### src/rtl/can_frame_tail_ctrl_pkg.sv
// Shared types and constants for the CAN receive-side frame-tail sequencer.
package can_pkg;

   typedef enum logic [2:0] {
      IDLE,
      CRC_DEL,
      ACK_SLOT,
      ACK_DEL,
      EOF,
      INTERMISSION,
      ERROR_WAIT
   } tail_state_e;

   localparam logic RECESSIVE = 1'b1;
   localparam logic DOMINANT  = 1'b0;

   localparam int unsigned CAN_EOF_BITS          = 7;
   localparam int unsigned CAN_INTERMISSION_BITS = 3;
   localparam int unsigned CAN_IDLE_RUN          = 11;

endpackage

### src/rtl/can_frame_tail_ctrl_bit_counter.sv
// Bit-time counter: synchronous clear, increment, saturation at MAX_VAL.
module can_bit_counter #(
   parameter int unsigned W       = 4,
   parameter int unsigned MAX_VAL = 10
) (
   input  logic         clk,
   input  logic         reset,
   input  logic         clr,
   input  logic         inc,
   output logic [W-1:0] cnt,
   output logic         at_max
);

   localparam logic [W-1:0] CNT_MAX = W'(MAX_VAL);

   logic [W-1:0] cnt_d, cnt_q;

   always_comb begin
      cnt_d = cnt_q;
      if (clr) begin
         cnt_d = '0;
      end else if (inc && (cnt_q != CNT_MAX)) begin
         cnt_d = cnt_q + W'(1);
      end
   end

   always_ff @(posedge clk) begin
      if (reset) begin
         cnt_q <= '0;
      end else begin
         cnt_q <= cnt_d;
      end
   end

   assign cnt    = cnt_q;
   assign at_max = (cnt_q == CNT_MAX);

endmodule

### src/rtl/can_frame_tail_ctrl.sv
// CAN frame-tail sequencer: CRC/ACK delimiters, ACK slot, EOF, intermission, error idle wait.
// Define CAN_TAIL_STATS_EN to add saturating Frame_Cnt / Err_Cnt outputs.
module can_frame_tail_ctrl
   import can_pkg::*;
#(
   parameter int unsigned EOF_BITS          = CAN_EOF_BITS,
   parameter int unsigned INTERMISSION_BITS = CAN_INTERMISSION_BITS,
   parameter int unsigned IDLE_RUN          = CAN_IDLE_RUN,
   parameter int unsigned CNT_W             = 4
) (
   input  logic       SP,
   input  logic       reset,
   input  logic       RX,
   input  logic       CRC_Done,
   input  logic       EOF_Error,
   output logic       EOF_Flag,
   output logic       Form_Error,
   output logic       Ack_Missing,
   output logic       Overload_Req,
   output logic       Frame_Done,
   output logic       Error_Out,
   output logic       Busy
`ifdef CAN_TAIL_STATS_EN
  ,output logic [7:0] Frame_Cnt,
   output logic [7:0] Err_Cnt
`endif
);

   localparam logic [CNT_W-1:0] EOF_LAST = CNT_W'(EOF_BITS - 1);
   localparam logic [CNT_W-1:0] INT_LAST = CNT_W'(INTERMISSION_BITS - 1);

   tail_state_e      state_d, state_q;
   logic             cnt_clr, cnt_inc, cnt_at_max;
   logic [CNT_W-1:0] cnt;

   logic eof_flag_d, form_error_d, ack_missing_d, overload_req_d, frame_done_d, error_out_d, busy_d;
   logic eof_flag_q, form_error_q, ack_missing_q, overload_req_q, frame_done_q, error_out_q, busy_q;

   can_bit_counter #(
      .W       (CNT_W),
      .MAX_VAL (IDLE_RUN - 1)
   ) u_bit_counter (
      .clk    (SP),
      .reset  (reset),
      .clr    (cnt_clr),
      .inc    (cnt_inc),
      .cnt    (cnt),
      .at_max (cnt_at_max)
   );

   always_comb begin
      state_d        = state_q;
      cnt_clr        = 1'b0;
      cnt_inc        = 1'b0;
      eof_flag_d     = 1'b0;
      form_error_d   = 1'b0;
      ack_missing_d  = 1'b0;
      overload_req_d = 1'b0;
      frame_done_d   = 1'b0;
      error_out_d    = 1'b0;
      unique case (state_q)
         IDLE: begin
            if (CRC_Done) state_d = CRC_DEL;
         end
         CRC_DEL: begin
            if (RX == RECESSIVE) begin
               state_d = ACK_SLOT;
            end else begin
               form_error_d = 1'b1;
               error_out_d  = 1'b1;
               cnt_clr      = 1'b1;
               state_d      = ERROR_WAIT;
            end
         end
         ACK_SLOT: begin
            ack_missing_d = (RX == RECESSIVE);
            state_d       = ACK_DEL;
         end
         ACK_DEL: begin
            cnt_clr = 1'b1;
            if (RX == RECESSIVE) begin
               eof_flag_d = 1'b1;
               state_d    = EOF;
            end else begin
               form_error_d = 1'b1;
               error_out_d  = 1'b1;
               state_d      = ERROR_WAIT;
            end
         end
         EOF: begin
            // RX is not inspected here; the EOF error block reports bit errors.
            cnt_inc = 1'b1;
            if (EOF_Error) begin
               error_out_d = 1'b1;
               cnt_clr     = 1'b1;
               state_d     = ERROR_WAIT;
            end else if (cnt == EOF_LAST) begin
               cnt_clr = 1'b1;
               state_d = INTERMISSION;
            end
         end
         INTERMISSION: begin
            cnt_inc = 1'b1;
            if (cnt == INT_LAST) begin
               frame_done_d = 1'b1;
               cnt_clr      = 1'b1;
               state_d      = IDLE;
            end else if (RX == DOMINANT) begin
               overload_req_d = 1'b1;
               cnt_clr        = 1'b1;
               state_d        = IDLE;
            end
         end
         ERROR_WAIT: begin
            if (RX == RECESSIVE) begin
               cnt_inc = 1'b1;
               if (cnt_at_max) begin
                  cnt_clr = 1'b1;
                  state_d = IDLE;
               end
            end else begin
               cnt_clr = 1'b1;
            end
         end
         default: state_d = IDLE;
      endcase
      busy_d = (state_d != IDLE);
   end

   always_ff @(posedge SP) begin
      if (reset) begin
         state_q        <= IDLE;
         eof_flag_q     <= 1'b0;
         form_error_q   <= 1'b0;
         ack_missing_q  <= 1'b0;
         overload_req_q <= 1'b0;
         frame_done_q   <= 1'b0;
         error_out_q    <= 1'b0;
         busy_q         <= 1'b0;
      end else begin
         state_q        <= state_d;
         eof_flag_q     <= eof_flag_d;
         form_error_q   <= form_error_d;
         ack_missing_q  <= ack_missing_d;
         overload_req_q <= overload_req_d;
         frame_done_q   <= frame_done_d;
         error_out_q    <= error_out_d;
         busy_q         <= busy_d;
      end
   end

   assign EOF_Flag     = eof_flag_q;
   assign Form_Error   = form_error_q;
   assign Ack_Missing  = ack_missing_q;
   assign Overload_Req = overload_req_q;
   assign Frame_Done   = frame_done_q;
   assign Error_Out    = error_out_q;
   assign Busy         = busy_q;

`ifdef CAN_TAIL_STATS_EN
   logic [7:0] frame_cnt_d, frame_cnt_q, err_cnt_d, err_cnt_q;

   always_comb begin
      frame_cnt_d = frame_cnt_q;
      err_cnt_d   = err_cnt_q;
      if (frame_done_d && (frame_cnt_q != 8'hFF)) frame_cnt_d = frame_cnt_q + 8'd1;
      if (error_out_d && (err_cnt_q != 8'hFF))    err_cnt_d   = err_cnt_q + 8'd1;
   end

   always_ff @(posedge SP) begin
      if (reset) begin
         frame_cnt_q <= '0;
         err_cnt_q   <= '0;
      end else begin
         frame_cnt_q <= frame_cnt_d;
         err_cnt_q   <= err_cnt_d;
      end
   end

   assign Frame_Cnt = frame_cnt_q;
   assign Err_Cnt   = err_cnt_q;
`endif

endmodule

### config.mk
export PLATFORM = ihp-sg13g2
export DESIGN_NAME = can_frame_tail_ctrl
export DESIGN_NICKNAME = d
export VERILOG_FILES = /design/src/rtl/can_frame_tail_ctrl_pkg.sv /design/src/rtl/can_frame_tail_ctrl_bit_counter.sv /design/src/rtl/can_frame_tail_ctrl.sv
export SDC_FILE = /design/constraint.sdc
export NUM_CORES = 1
export LEC_CHECK = 0
export ABC_AREA = 0
export BUFFER_PORTS_ARGS = -buffer_cell sg13g2_buf_4
export CORE_AREA = 20 20 83 86
export DETAILED_ROUTE_END_ITERATION = 10
export DIE_AREA = 0 0 103 106
export PLACE_DENSITY_LB_ADDON = 0.1
export SLEW_MARGIN = 10
export SYNTH_ARGS = -nofsm -noshare
export SYNTH_HDL_FRONTEND = slang
export SYNTH_SLANG_ARGS = --single-unit
### constraint.sdc
create_clock -name SP -period 1.4 [get_ports SP]
set_clock_uncertainty 0.05 [all_clocks]
set_input_delay 0.07 -clock SP [delete_from_list [all_inputs] [get_ports SP]]
set_output_delay 0.07 -clock SP [all_outputs]
set_load 0.05 [all_outputs]
Yosys cells after proc, flatten, opt, wreduce, memory -nomap -nowiden:

Cells that the tools add are included.

* input bits: 5
* register bits: 14
* output and inout port bits: 7
* logic and storage cells: 57

* $add $sub $neg: 1
* multiplexer cells: 22
* reduce and logical (&&, ||, !) cells: 11
* bitwise operators: 4
* equality and inequality tests: 10

Operators by type and width (count)
* $mux 3: 8
* $pmux 3 s7: 1
* $reduce_or 2->1: 7
* $eq 3x3->1 const B: 3
* $mux 1: 9
* $eq 3x2->1 const B: 2
* $pmux 1 s5: 1
* $add 4x1->4 const B: 1
* $eq 4x2->1 const B: 1
* $eq 4x3->1 const B: 1
* $eq 4x4->1 const B: 1
* $ne 4x4->1 const B: 1
* $not 1->1: 4
* $pmux 1 s2: 2
* $eq 3x1->1 const B: 1
* $logic_not 3->1: 1
* $reduce_bool 3->1: 1
* $reduce_or 3->1: 1
* $mux 2: 1
* $logic_and 1x1->1: 1

Logic depth before layout (Yosys ltp):

Gate-level depths: netlist (run 1).

* depth after elaboration: 5
* gate-level depth with buffers: 6
* mapped depth without buffers: 5

Cells and area by module:

A second synthesis (run 1) with hierarchy kept.

* cells, all modules: 87
* area total of the unflattened synthesis: 1456.9 um^2

By module, submodules not included
* can_frame_tail_ctrl: area an instance 1106.7 um^2, times used 1, seq. area each 489.9 um^2, cells an instance 69
* can_bit_counter: area an instance 350.2 um^2, times used 1, seq. area each 196.0 um^2, cells an instance 18

Least setup slack after synthesis (run 1):

OpenSTA, ideal clock, no wires.

* kind: register to register
* from: register u_bit_counter.cnt_q[0] (netlist: u_bit_counter.cnt[0])
* to: register busy_q (netlist: Busy)
* cell stages (with the launch flop): 6
* required time: 1.221 ns
* path buffers: 0
* period minus slack after synthesis: 1.017 ns
* setup time: 0.129 ns
* arrival time: 0.837 ns
* slack: 0.383 ns
* cell sequence: dfrbpq_1 nand2b_2 or3_2 a221oi_1 nor2b_1 a21oi_1

* longest elaborated chain between the ends: 5
* elaborated cells between the ends (all ways): 10
* classes of those cells: eq/ne: 3; mux: 6; reduce/logical: 1

RTL lines
* start, declared: line can_frame_tail_ctrl_bit_counter.sv:16 `logic [W-1:0] cnt_d, cnt_q;`
* start signal, assigned: line can_frame_tail_ctrl_bit_counter.sv:31 `cnt_q <= cnt_d;`
* $eq 4x4->1 or $eq 4x3->1 (tied branches): line can_frame_tail_ctrl_bit_counter.sv:36, can_frame_tail_ctrl.sv:97
* $mux 3 (on tied branches): line can_frame_tail_ctrl.sv:117, can_frame_tail_ctrl.sv:97
* $mux 3 (on tied branches): line can_frame_tail_ctrl.sv:115, can_frame_tail_ctrl.sv:93
* $pmux 3 s7 (*): line can_frame_tail_ctrl.sv:61 `unique case (state_q)`
* $reduce_bool 3->1 (*): line can_frame_tail_ctrl.sv:127 `busy_d = (state_d != IDLE);`
* end signal, assigned: line can_frame_tail_ctrl.sv:148 `busy_q <= busy_d;`
* end, declared: line can_frame_tail_ctrl.sv:37 `logic eof_flag_q, form_error_q, ack_missing_q, overload_req_q, frame_done_q, error_out_q, busy_q;`

Mark *: on every way between the ends. The rest lies on a longest branch, timed or not.
A chain may end at the register's enable or synchronous reset.

Worst setup path in the final report (run 1):

* from: input port RX
* to: register busy_q (netlist: Busy)

* longest elaborated chain between the ends: 4
* elaborated cells between the ends (all ways): 7
* classes of those cells: mux: 6; reduce/logical: 1

RTL lines
* start, declared: line can_frame_tail_ctrl.sv:13 `input logic RX,`
* $mux 3: line can_frame_tail_ctrl.sv:108 `end else if (RX == DOMINANT) begin`
* $mux 3: line can_frame_tail_ctrl.sv:104 `if (cnt == INT_LAST) begin`
* $pmux 3 s7 (*): line can_frame_tail_ctrl.sv:61
* $reduce_bool 3->1 (*): line can_frame_tail_ctrl.sv:127

Marked as above.

==> flow_summary.yaml, run 1 <==
routing:
  wl_um: 2230
  vias: 625
  antenna_left: 0
  via_per_inst: 5.43
  remaining_drc_errors: 0
  dr.pass1.iters: 4
  drtIter0Drc: 35
  wl_per_cell_um: 19.4
power:
  p_clk_frac: 0.137
  p_sw_uw: 204
  power_uw: 912
  power_switching_share: 0.223
  p_int_uw: 709
  p_comb_frac: 0.207
  cellLeakagePower_nw: 134
  peakVddDrop_v: 0.00173
  seqPwrFrac: 0.656
  power_density_mw_per_mm2: 536
critical_path:
  r2r_cells: 6
  crit_fanout: 8
  r2r_setup_slack_ns: 0.24
  slowest_stage: "dlygate4sd3_1"
  critPathLaunch: "RX"
  rr_startpoint: "state_q[1]"
  crit_type: "in -> reg"
  endpoint: "Busy"
  cp_data_arrival_time_ns: 1.19
  path_cells: "dlygate4sd3_1, buf_4, nand3_1, or3_2, a221oi_1, nor2b_1, a21oi_1"
  cpPeakStageDelay_ns: 0.35
  critPathRequiredTime_ns: 1.41
  crit_path_end_kind: "register"
  cp-start-kind: "input pin"
  reg2reg_to: "u_bit_counter.cnt[0]"
synthesis:
  yosys-top-cells-area: "dfrbpq_1, nor2_1, and2_1, a221oi_1, nand2b_1"
  syn-instance-count: 86
  synth_area_leader_cell: "dfrbpq_1"
  syn_avg_cell_area_um2: 16.5
  ys_ff_latch: 14
  synth_warnings: 1
  yosysUniqueCellTypes: 27
  yosysSeqAreaShare: 0.483
  synth_area_mm2: 0.00142
  yosys.area.top_type_share: 0.483
min_path:
  hold_class: "in -> reg"
global_routing:
  grt_usage: 0.0315
  antenna_found_initial: 0
  grt_pass1_wl_um: 3770
  grt_overflow: 0
  grt_max_degree: 9
  grt_pass1_vias: 674
floorplanning:
  io_pins: 12
  dieArea_mm2: 0.0109
  coreArea_mm2: 0.00377
  nWellTaps: 0
  rows: 16
  die_h_um: 106
  chipWidth_um: 103
  initial_core_util: 0.376
sta:
  drv_fanout: 0
  hold_viol: 0
  setup_viol: 0
  final_max_slew_viol_count: 0
  fin_tns_setup_ns: 0
  tightest_slew_ns: 0.224
  slew_headroom: 0.911
  max_freq_mhz: 849
  finalCriticalPeriod_ns: 1.18
  rsz0062_at_grt: "false"
  min_period_over_period: 0.842
finish:
  nNetsFinal: 122
  num-fill-cells: 242
  n_antenna_cell: 0
  finish.utilization: 0.451
  drive_gt1_frac: 0.165
  area_delta_synth_final_pct: 19.9
clock_tree:
  clkTransAtPathRegs_ns: 0.08
  cts_tree: "done"
  insertion_delay_ns: 0.18
  clock-sinks: 14
  numCtsBuffers: 3
  cts-htree-levels: 1
  root_buffer: "buf_2"
  clk_path_buf_depth: 2
  cts_resized: 0
run:
  maxCapViolCount: 0
placed_design:
  place_congestion: 0.468
  io_buffers: 11
  hpwl_um: 1800
run_status:
  status: "completed"
==> state kept, by name, summed over array words and instances, names as in the netlist <==
register,flops
Busy,1
Ack_Missing,1
state_q,3
Overload_Req,1
EOF_Flag,1
Frame_Done,1
Form_Error,1
Error_Out,1
u_bit_counter.cnt,4
==> metal layers <==
layer	routed length, um	up-vias	track usage
Metal1	-	350	-
Metal4	68	0	0
Metal2	1160	262	0.0777
Metal5	0	-	0
Metal3	1000	13	0.0520
==> per-stage QoR <==
| stage | hold slack (ns) | setup WS, ns | instances | instance area (um2) |
|---|---|---|---|---|
| floorplan | 0.0787 | 0.383 | 99 | 1520 |
| global placement | 0.169 | 0.275 | 110 | 1640 |
| detailed placement | 0.166 | 0.268 | 110 | 1640 |
| CTS | 0.0383 | 0.227 | 115 | 1700 |
| global route | 0.0317 | 0.148 | 115 | 1700 |
| finish | 0.0320 | 0.221 | 115 | 1700 |
==> logic make-up after synthesis <==
group,synth area share
flops,0.483
simple gates,0.323
xor+xnor,0.0307
other cells,0.00511
buf+inv,0.0460
compound gates,0.0983
mux,0.0140
==> placed cells by master, fill, tap and decap left out, drive strengths merged, types with 3 or more instances in the layout <==
cell type,instances
dfrbpq,14
nor2b,6
and2,7
a21oi,6
nor2,9
xnor2,3
a221oi,4
nand2b,8
buf,18
nand3,3
nand2,4
tiehi,14
nor3,4
or2,3
==> power groups by stage <==
stage	registers [mW]	logic [mW]	clock network (mW)
2_1_floorplan	0.623	0.138	0
3_3_place_gp	0.610	0.187	0
3_5_place_dp	0.611	0.184	0
4_1_cts	0.597	0.189	0.131
5_1_grt	0.599	0.209	0.150
6_report	0.598	0.189	0.125
==> cells in the mapped netlist <==
cell      instances
a21o_1            1
a21oi_1           5
a21oi_2           1
a221oi_1          4
and2_1            7
buf_1             1
buf_4             2
buf_8             1
dfrbpq_1         14
inv_1             1
mux2_2            1
nand2_1           4
nand2b_1          6
nand2b_2          2
nand3_1           3
nand3b_1          1
nand4_1           1
nor2_1            9
nor2b_1           6
nor3_1            4
nor4_1            2
o21ai_1           1
or2_1             3
or3_1             1
or3_2             1
tiehi             1
xnor2_1           3
==> how the worst min path moves through the flow <==
stage	startpoint	endpoint	slack [ns]	cells after the start
finish	EOF_Error	Error_Out	0.03	3
global route	EOF_Error	Error_Out	0.03	3
CTS	EOF_Error	Error_Out	0.04	3
detailed placement	reset	state_q[1]	0.17	2
global placement	reset	state_q[1]	0.17	2
floorplan	RX	Form_Error	0.08	1
==> final cells by class <==
class	count	area (um2)	share of cell area
inverters	1	5.44	0.00319
multi-input cells	66	662	0.389
tie cells	14	102	0.0596
repair buffers	17	221	0.130
clock buffers	3	27.2	0.0160
flip-flops and latches	14	686	0.403
==> worst max-delay path: cells and delay by family <==
kind	cells	cell delay (ns)
AOI/OAI and AO/OA	2	0.24
buffers and inverters	2	0.46
and+or+nand+nor	3	0.43
==> timing repair <==
action | 4_1_cts | 5_1_grt
hold buffers | 2 | 0
setup buffers | 0 | 0
hold endpoints to repair | 3 | 0
No activity file was read; power rests on OpenSTA's default activity.
==> run 2, diff against run 1 <==
==> constraint.sdc (replaced) <==
create_clock -name SP -period 0.9 [get_ports SP]
set_clock_uncertainty 0.05 [all_clocks]
set_input_delay 0.045 -clock SP [delete_from_list [all_inputs] [get_ports SP]]
set_output_delay 0.045 -clock SP [all_outputs]
set_load 0.05 [all_outputs]
==> flow_summary.yaml, run 2 (same netlist as run 1, synthesis figures left out) <==
min_path:
  hold_class: "in -> reg"
  worstHoldStart: "RX"
routing:
  via_per_inst: 5.10
  drtIter0Drc: 54
  dr.pass1.iters: 4
  vias: 744
  wl_um: 2660
  antenna_left: 0
  wl_per_cell_um: 18.2
  remaining_drc_errors: 0
finish:
  finish.utilization: 0.526
  n_antenna_cell: 0
  drive_gt1_frac: 0.260
  final_cells: 146
  num-fill-cells: 234
  layout.cells.most_common: "buf_1"
  nNetsFinal: 152
  largest_reg_flops: 4
  area_delta_synth_final_pct: 39.8
  fin_area_mm2: 0.00199
  layout_common_cells: "buf_1, tiehi, buf_2"
global_routing:
  grt_pass1_vias: 767
  grt_overflow: 0
  grt_max_degree: 9
  grt_pass1_wl_um: 4460
  grt_usage: 0.0370
  antenna_found_initial: 0
sta:
  finalCriticalPeriod_ns: 1.06
  rsz0062_at_grt: "true"
  min_period_over_period: 1.18
  tightest_slew_ns: 0.182
  final_max_slew_viol_count: 0
  timing.final.ws_setup_ns: -0.159
  slew_headroom: 0.927
  hold_viol: 0
  max_freq_mhz: 944
  setup_viol: 8
  drv_fanout: 0
clock_tree:
  clkTransAtPathRegs_ns: 0.09
  insertion_delay_ns: 0.19
  clk_path_buf_depth: 2
  clock-sinks: 14
  root_buffer: "buf_2"
  cts_tree: "done"
  cts-htree-levels: 1
  numCtsBuffers: 3
critical_path:
  cp_data_arrival_time_ns: 1.08
  crit_path_end_kind: "register"
  critPathLaunch: "state_q[0]"
  critPathRequiredTime_ns: 0.92
  crit_fanout: 4
  cp-start-kind: "register"
  rr_startpoint: "state_q[0]"
  crit_type: "reg -> reg"
  r2r_setup_slack_ns: -0.16
power:
  peakVddDrop_v: 0.00521
  power_density_mw_per_mm2: 788
  cellLeakagePower_nw: 120
  power_mw: 1.57
floorplanning:
  chipWidth_um: 103
  rows: 16
  io_pins: 12
  coreArea_mm2: 0.00377
  nWellTaps: 0
  initial_core_util: 0.376
  dieArea_mm2: 0.0109
  die_h_um: 106
placed_design:
  place_area_mm2: 0.00184
  io_buffers: 11
  place_congestion: 0.468
  hpwl_um: 1960
  dp.cells: 136
run_status:
  status: "finished, violations left"
  violations: "negative setup slack"
run:
  maxCapViolCount: 0
==> run 2: critical path: stages (launching register included) <==
cell      delay (ns)
dfrbpq_2        0.23
buf_8           0.08
nand2b_1        0.08
a21oi_2         0.06
a21o_1          0.11
a221oi_1        0.13
buf_2           0.12
and2_1          0.08
==> run 2: cell type report <==
type	instances	area [um2]	share of cell area
timing repair buffer	47	472	0.237
tie	14	102	0.0511
sequential	14	695	0.350
multi-input combinational	66	679	0.342
inverter	1	5.44	0.00274
clock buffer	4	34.5	0.0174
==> run 2: metal layers <==
layer / vias to the layer above / track usage / wire, um
Metal5: - / 0 / 0
Metal4: 0 / 0 / 39
Metal3: 6 / 0.0553 / 1120
Metal2: 329 / 0.0993 / 1510
Metal1: 409 / - / -
==> run 2: report_power, final <==
part,switching [mW],internal [mW]
registers,0.0211,0.906
logic,0.205,0.216
clock network,0.138,0.0798
==> run 2: final timing paths <==
| check | to | cells after the start |
|---|---|---|
| setup / recovery | u_bit_counter.cnt[3] | 7 |
| hold / removal | Form_Error | 3 |
| setup reg to reg | u_bit_counter.cnt[3] | 7 |
| hold reg to reg | state_q[1] | 2 |
==> run 2: metrics by stage <==
stage	setup slack (ns)	hold slack, ns	TNS [ns]
6_report	-0.159	0.0386	-0.998
5_1_grt	-0.232	0.0513	-1.70
4_1_cts	-0.141	0.0355	-0.899
3_5_place_dp	-0.183	0.151	-1.00
3_3_place_gp	-0.162	0.150	-0.946
2_1_floorplan	-0.100	0.0537	-0.313
==> run 2: what timing repair did <==
action	in CTS	in global routing
hold buffers	2	0
setup buffers	3	2
resized for setup	7	5
hold endpoints to repair	5	0
setup endpoints to repair	10	12
pin swaps	2	2
==> run 3, diff against run 2 <==
--- a/config.mk
+++ b/config.mk
@@ -14,4 +14,5 @@
 export SLEW_MARGIN = 10
 export SYNTH_ARGS = -nofsm -noshare
 export SYNTH_HDL_FRONTEND = slang
+export SYNTH_HIERARCHICAL = 1
 export SYNTH_SLANG_ARGS = --single-unit
==> flow_summary.yaml, run 3 <==
floorplanning:
  initial_core_util: 0.386
  io_pins: 12
  coreArea_mm2: 0.00377
  die_h_um: 106
  nWellTaps: 0
  rows: 16
  dieArea_mm2: 0.0109
  chipWidth_um: 103
min_path:
  hold_class: "in -> reg"
finish:
  drive_gt1_frac: 0.264
  finish.utilization: 0.533
  layout_common_cells: "buf_1, tiehi, buf_4"
  area_delta_synth_final_pct: 38.1
  largest_reg_flops: 4
  layout.cells.most_common: "buf_1"
  n_antenna_cell: 0
  final_cells: 148
  fin_area_mm2: 0.00201
  nNetsFinal: 154
critical_path:
  cpPeakStageDelay_ns: 0.21
  cp.buffers_inverters: 0
  critPathRequiredTime_ns: 0.93
  crit_fanout: 4
  cp_data_arrival_time_ns: 1.08
  crit_type: "reg -> reg"
  r2r_setup_slack_ns: -0.15
  path_cells: "nand2_2, nor3_2, nand3b_1, o21ai_1, a221oi_1, or2_2, nor4_2"
  path_delay_family: "simple AND/OR/NAND/NOR gates"
  slowest_stage: "dfrbpq_2"
  cp-start-kind: "register"
  crit_path_end_kind: "register"
routing:
  wl_um: 2500
  wl_per_cell_um: 16.9
  vias: 715
  remaining_drc_errors: 0
  drtIter0Drc: 57
  route.metal4.wl_um: 31
  antenna_left: 0
  via_per_inst: 4.83
  wl_metal3_um: 1100
  wl_metal2_um: 1360
  dr.pass1.iters: 4
sta:
  timing.final.ws_setup_ns: -0.147
  drv_fanout: 0
  final_max_slew_viol_count: 0
  max_freq_mhz: 955
  rsz0062_at_grt: "true"
  hold_viol: 0
  setup_viol: 6
  slew_headroom: 0.924
  tightest_slew_ns: 0.192
  holdWs_ns: 0.0558
  min_period_over_period: 1.16
  finalCriticalPeriod_ns: 1.05
power:
  peakVddDrop_v: 0.00808
  cellLeakagePower_nw: 119
  power_density_mw_per_mm2: 809
synthesis:
  yosys.area.top_type_share: 0.471
  synth.area.mux_share: 0.0125
  yosys-top-cells-area: "dfrbpq_1, nor2_1, a21oi_1, nor3_1, buf_16"
  syn_avg_cell_area_um2: 16.7
  yosysUniqueCellTypes: 29
  yosys_most_used_dff: "dfrbpq_1"
  synth_warnings: 4
  yosysSeqAreaShare: 0.471
  yosysMostFrequentCell: "dfrbpq_1"
  syn-instance-count: 87
  synth_comb_area_leader: "simple AND/OR/NAND/NOR gates"
  ys_ff_latch: 14
  synth_area_leader_cell: "dfrbpq_1"
  synth_area_mm2: 0.00146
  synth_compound_area_frac: 0.102
  synth_xor_area_frac: 0.0399
  synth.top_cells.by_count: "dfrbpq_1, nor2_1, a21oi_1, nand2_1, nor3_1"
  yosys.area_share.simple: 0.296
run_status:
  status: "finished, violations left"
  violations: "negative setup slack"
clock_tree:
  numCtsBuffers: 3
  clk_path_buf_depth: 2
  cts_tree: "done"
  clock-sinks: 14
  clkTransAtPathRegs_ns: 0.08
  cts-htree-levels: 1
  insertion_delay_ns: 0.18
  root_buffer: "buf_2"
global_routing:
  grt_usage: 0.0355
  antenna_found_initial: 0
  grt_max_degree: 9
  grt_pass1_vias: 707
  grt_overflow: 0
  grt_pass1_wl_um: 4140
placed_design:
  io_buffers: 11
  place_congestion: 0.468
  place_area_mm2: 0.00189
  hpwl_um: 2010
  dp.cells: 141
run:
  maxCapViolCount: 0
run 3: cell count changes in the layout (fill, tap and decap cells not counted), moves of 3 or more:
| cell | change |
|---|---|
| and2_1 | -6 |
| buf_1 | +7 |
| buf_2 | -5 |
| nor3_2 | +5 |
| xor2_1 | +3 |
run 3: per-stage QoR:
stage / worst slack, ns / setup TNS (ns) / power (mW)
after detailed placement: -0.133 / -0.649 / 1.41
after CTS: -0.141 / -0.694 / 1.63
after global routing: -0.219 / -1.24 / 1.71
final: -0.147 / -0.693 / 1.63
after floorplan: -0.0833 / -0.345 / 1.29
after global placement: -0.121 / -0.582 / 1.40
run 3: worst register-to-register path: stages, from the launching register on:
cell      delay, ns
dfrbpq_2       0.21
nand2_2        0.05
nor3_2         0.13
nand3b_1       0.10
o21ai_1        0.05
a221oi_1       0.15
or2_2          0.16
nor4_2         0.05
run 3: repair_timing:
item / CTS / global route
setup endpoints to repair: 7 / 10
setup buffers: 1 / 0
hold buffers: 2 / 0
gates resized for setup: 4 / 9
pin swaps: 1 / 10
hold endpoints to repair: 5 / 0
run 3: logic make-up (layout without fill, tap and decap cells):
kind of cell,Yosys count,count (layout)
xor+xnor,4,4
simple gates,46,46
mux,1,1
compound gates,14,14
buf+inv,6,55
flops,14,14
other cells,2,14
run 3: report_power, final:
group | internal [mW] | switching (mW)
clock network | 0.0796 | 0.129
logic | 0.211 | 0.241
registers | 0.925 | 0.0425
run 3: path summary, 6_finish.rpt:
kind | end | start | cells after the start
worst max-delay path | u_bit_counter/cnt[0] | u_bit_counter/cnt[3] | 7
worst min-delay path | Form_Error | RX | 3
worst max register to register | u_bit_counter/cnt[0] | u_bit_counter/cnt[3] | 7
worst min register to register | Ack_Missing | state_q[2] | 2
run 3: area by class of cell:
class / instances / area [um2]
inverters: 3 / 16.3
tie cells: 14 / 102
flip-flops and latches: 14 / 699
fillers: 223 / 1760
repair buffers: 48 / 454
multi-input cells: 65 / 708
clock buffers: 4 / 34.5
run 3: per-layer routing:
layer,global-route usage,vias to the layer above,share of wire
Metal5,0,-,0
Metal4,0,0,0.012
Metal3,0.0530,6,0.44
Metal2,0.0956,290,0.55
Metal1,-,419,-
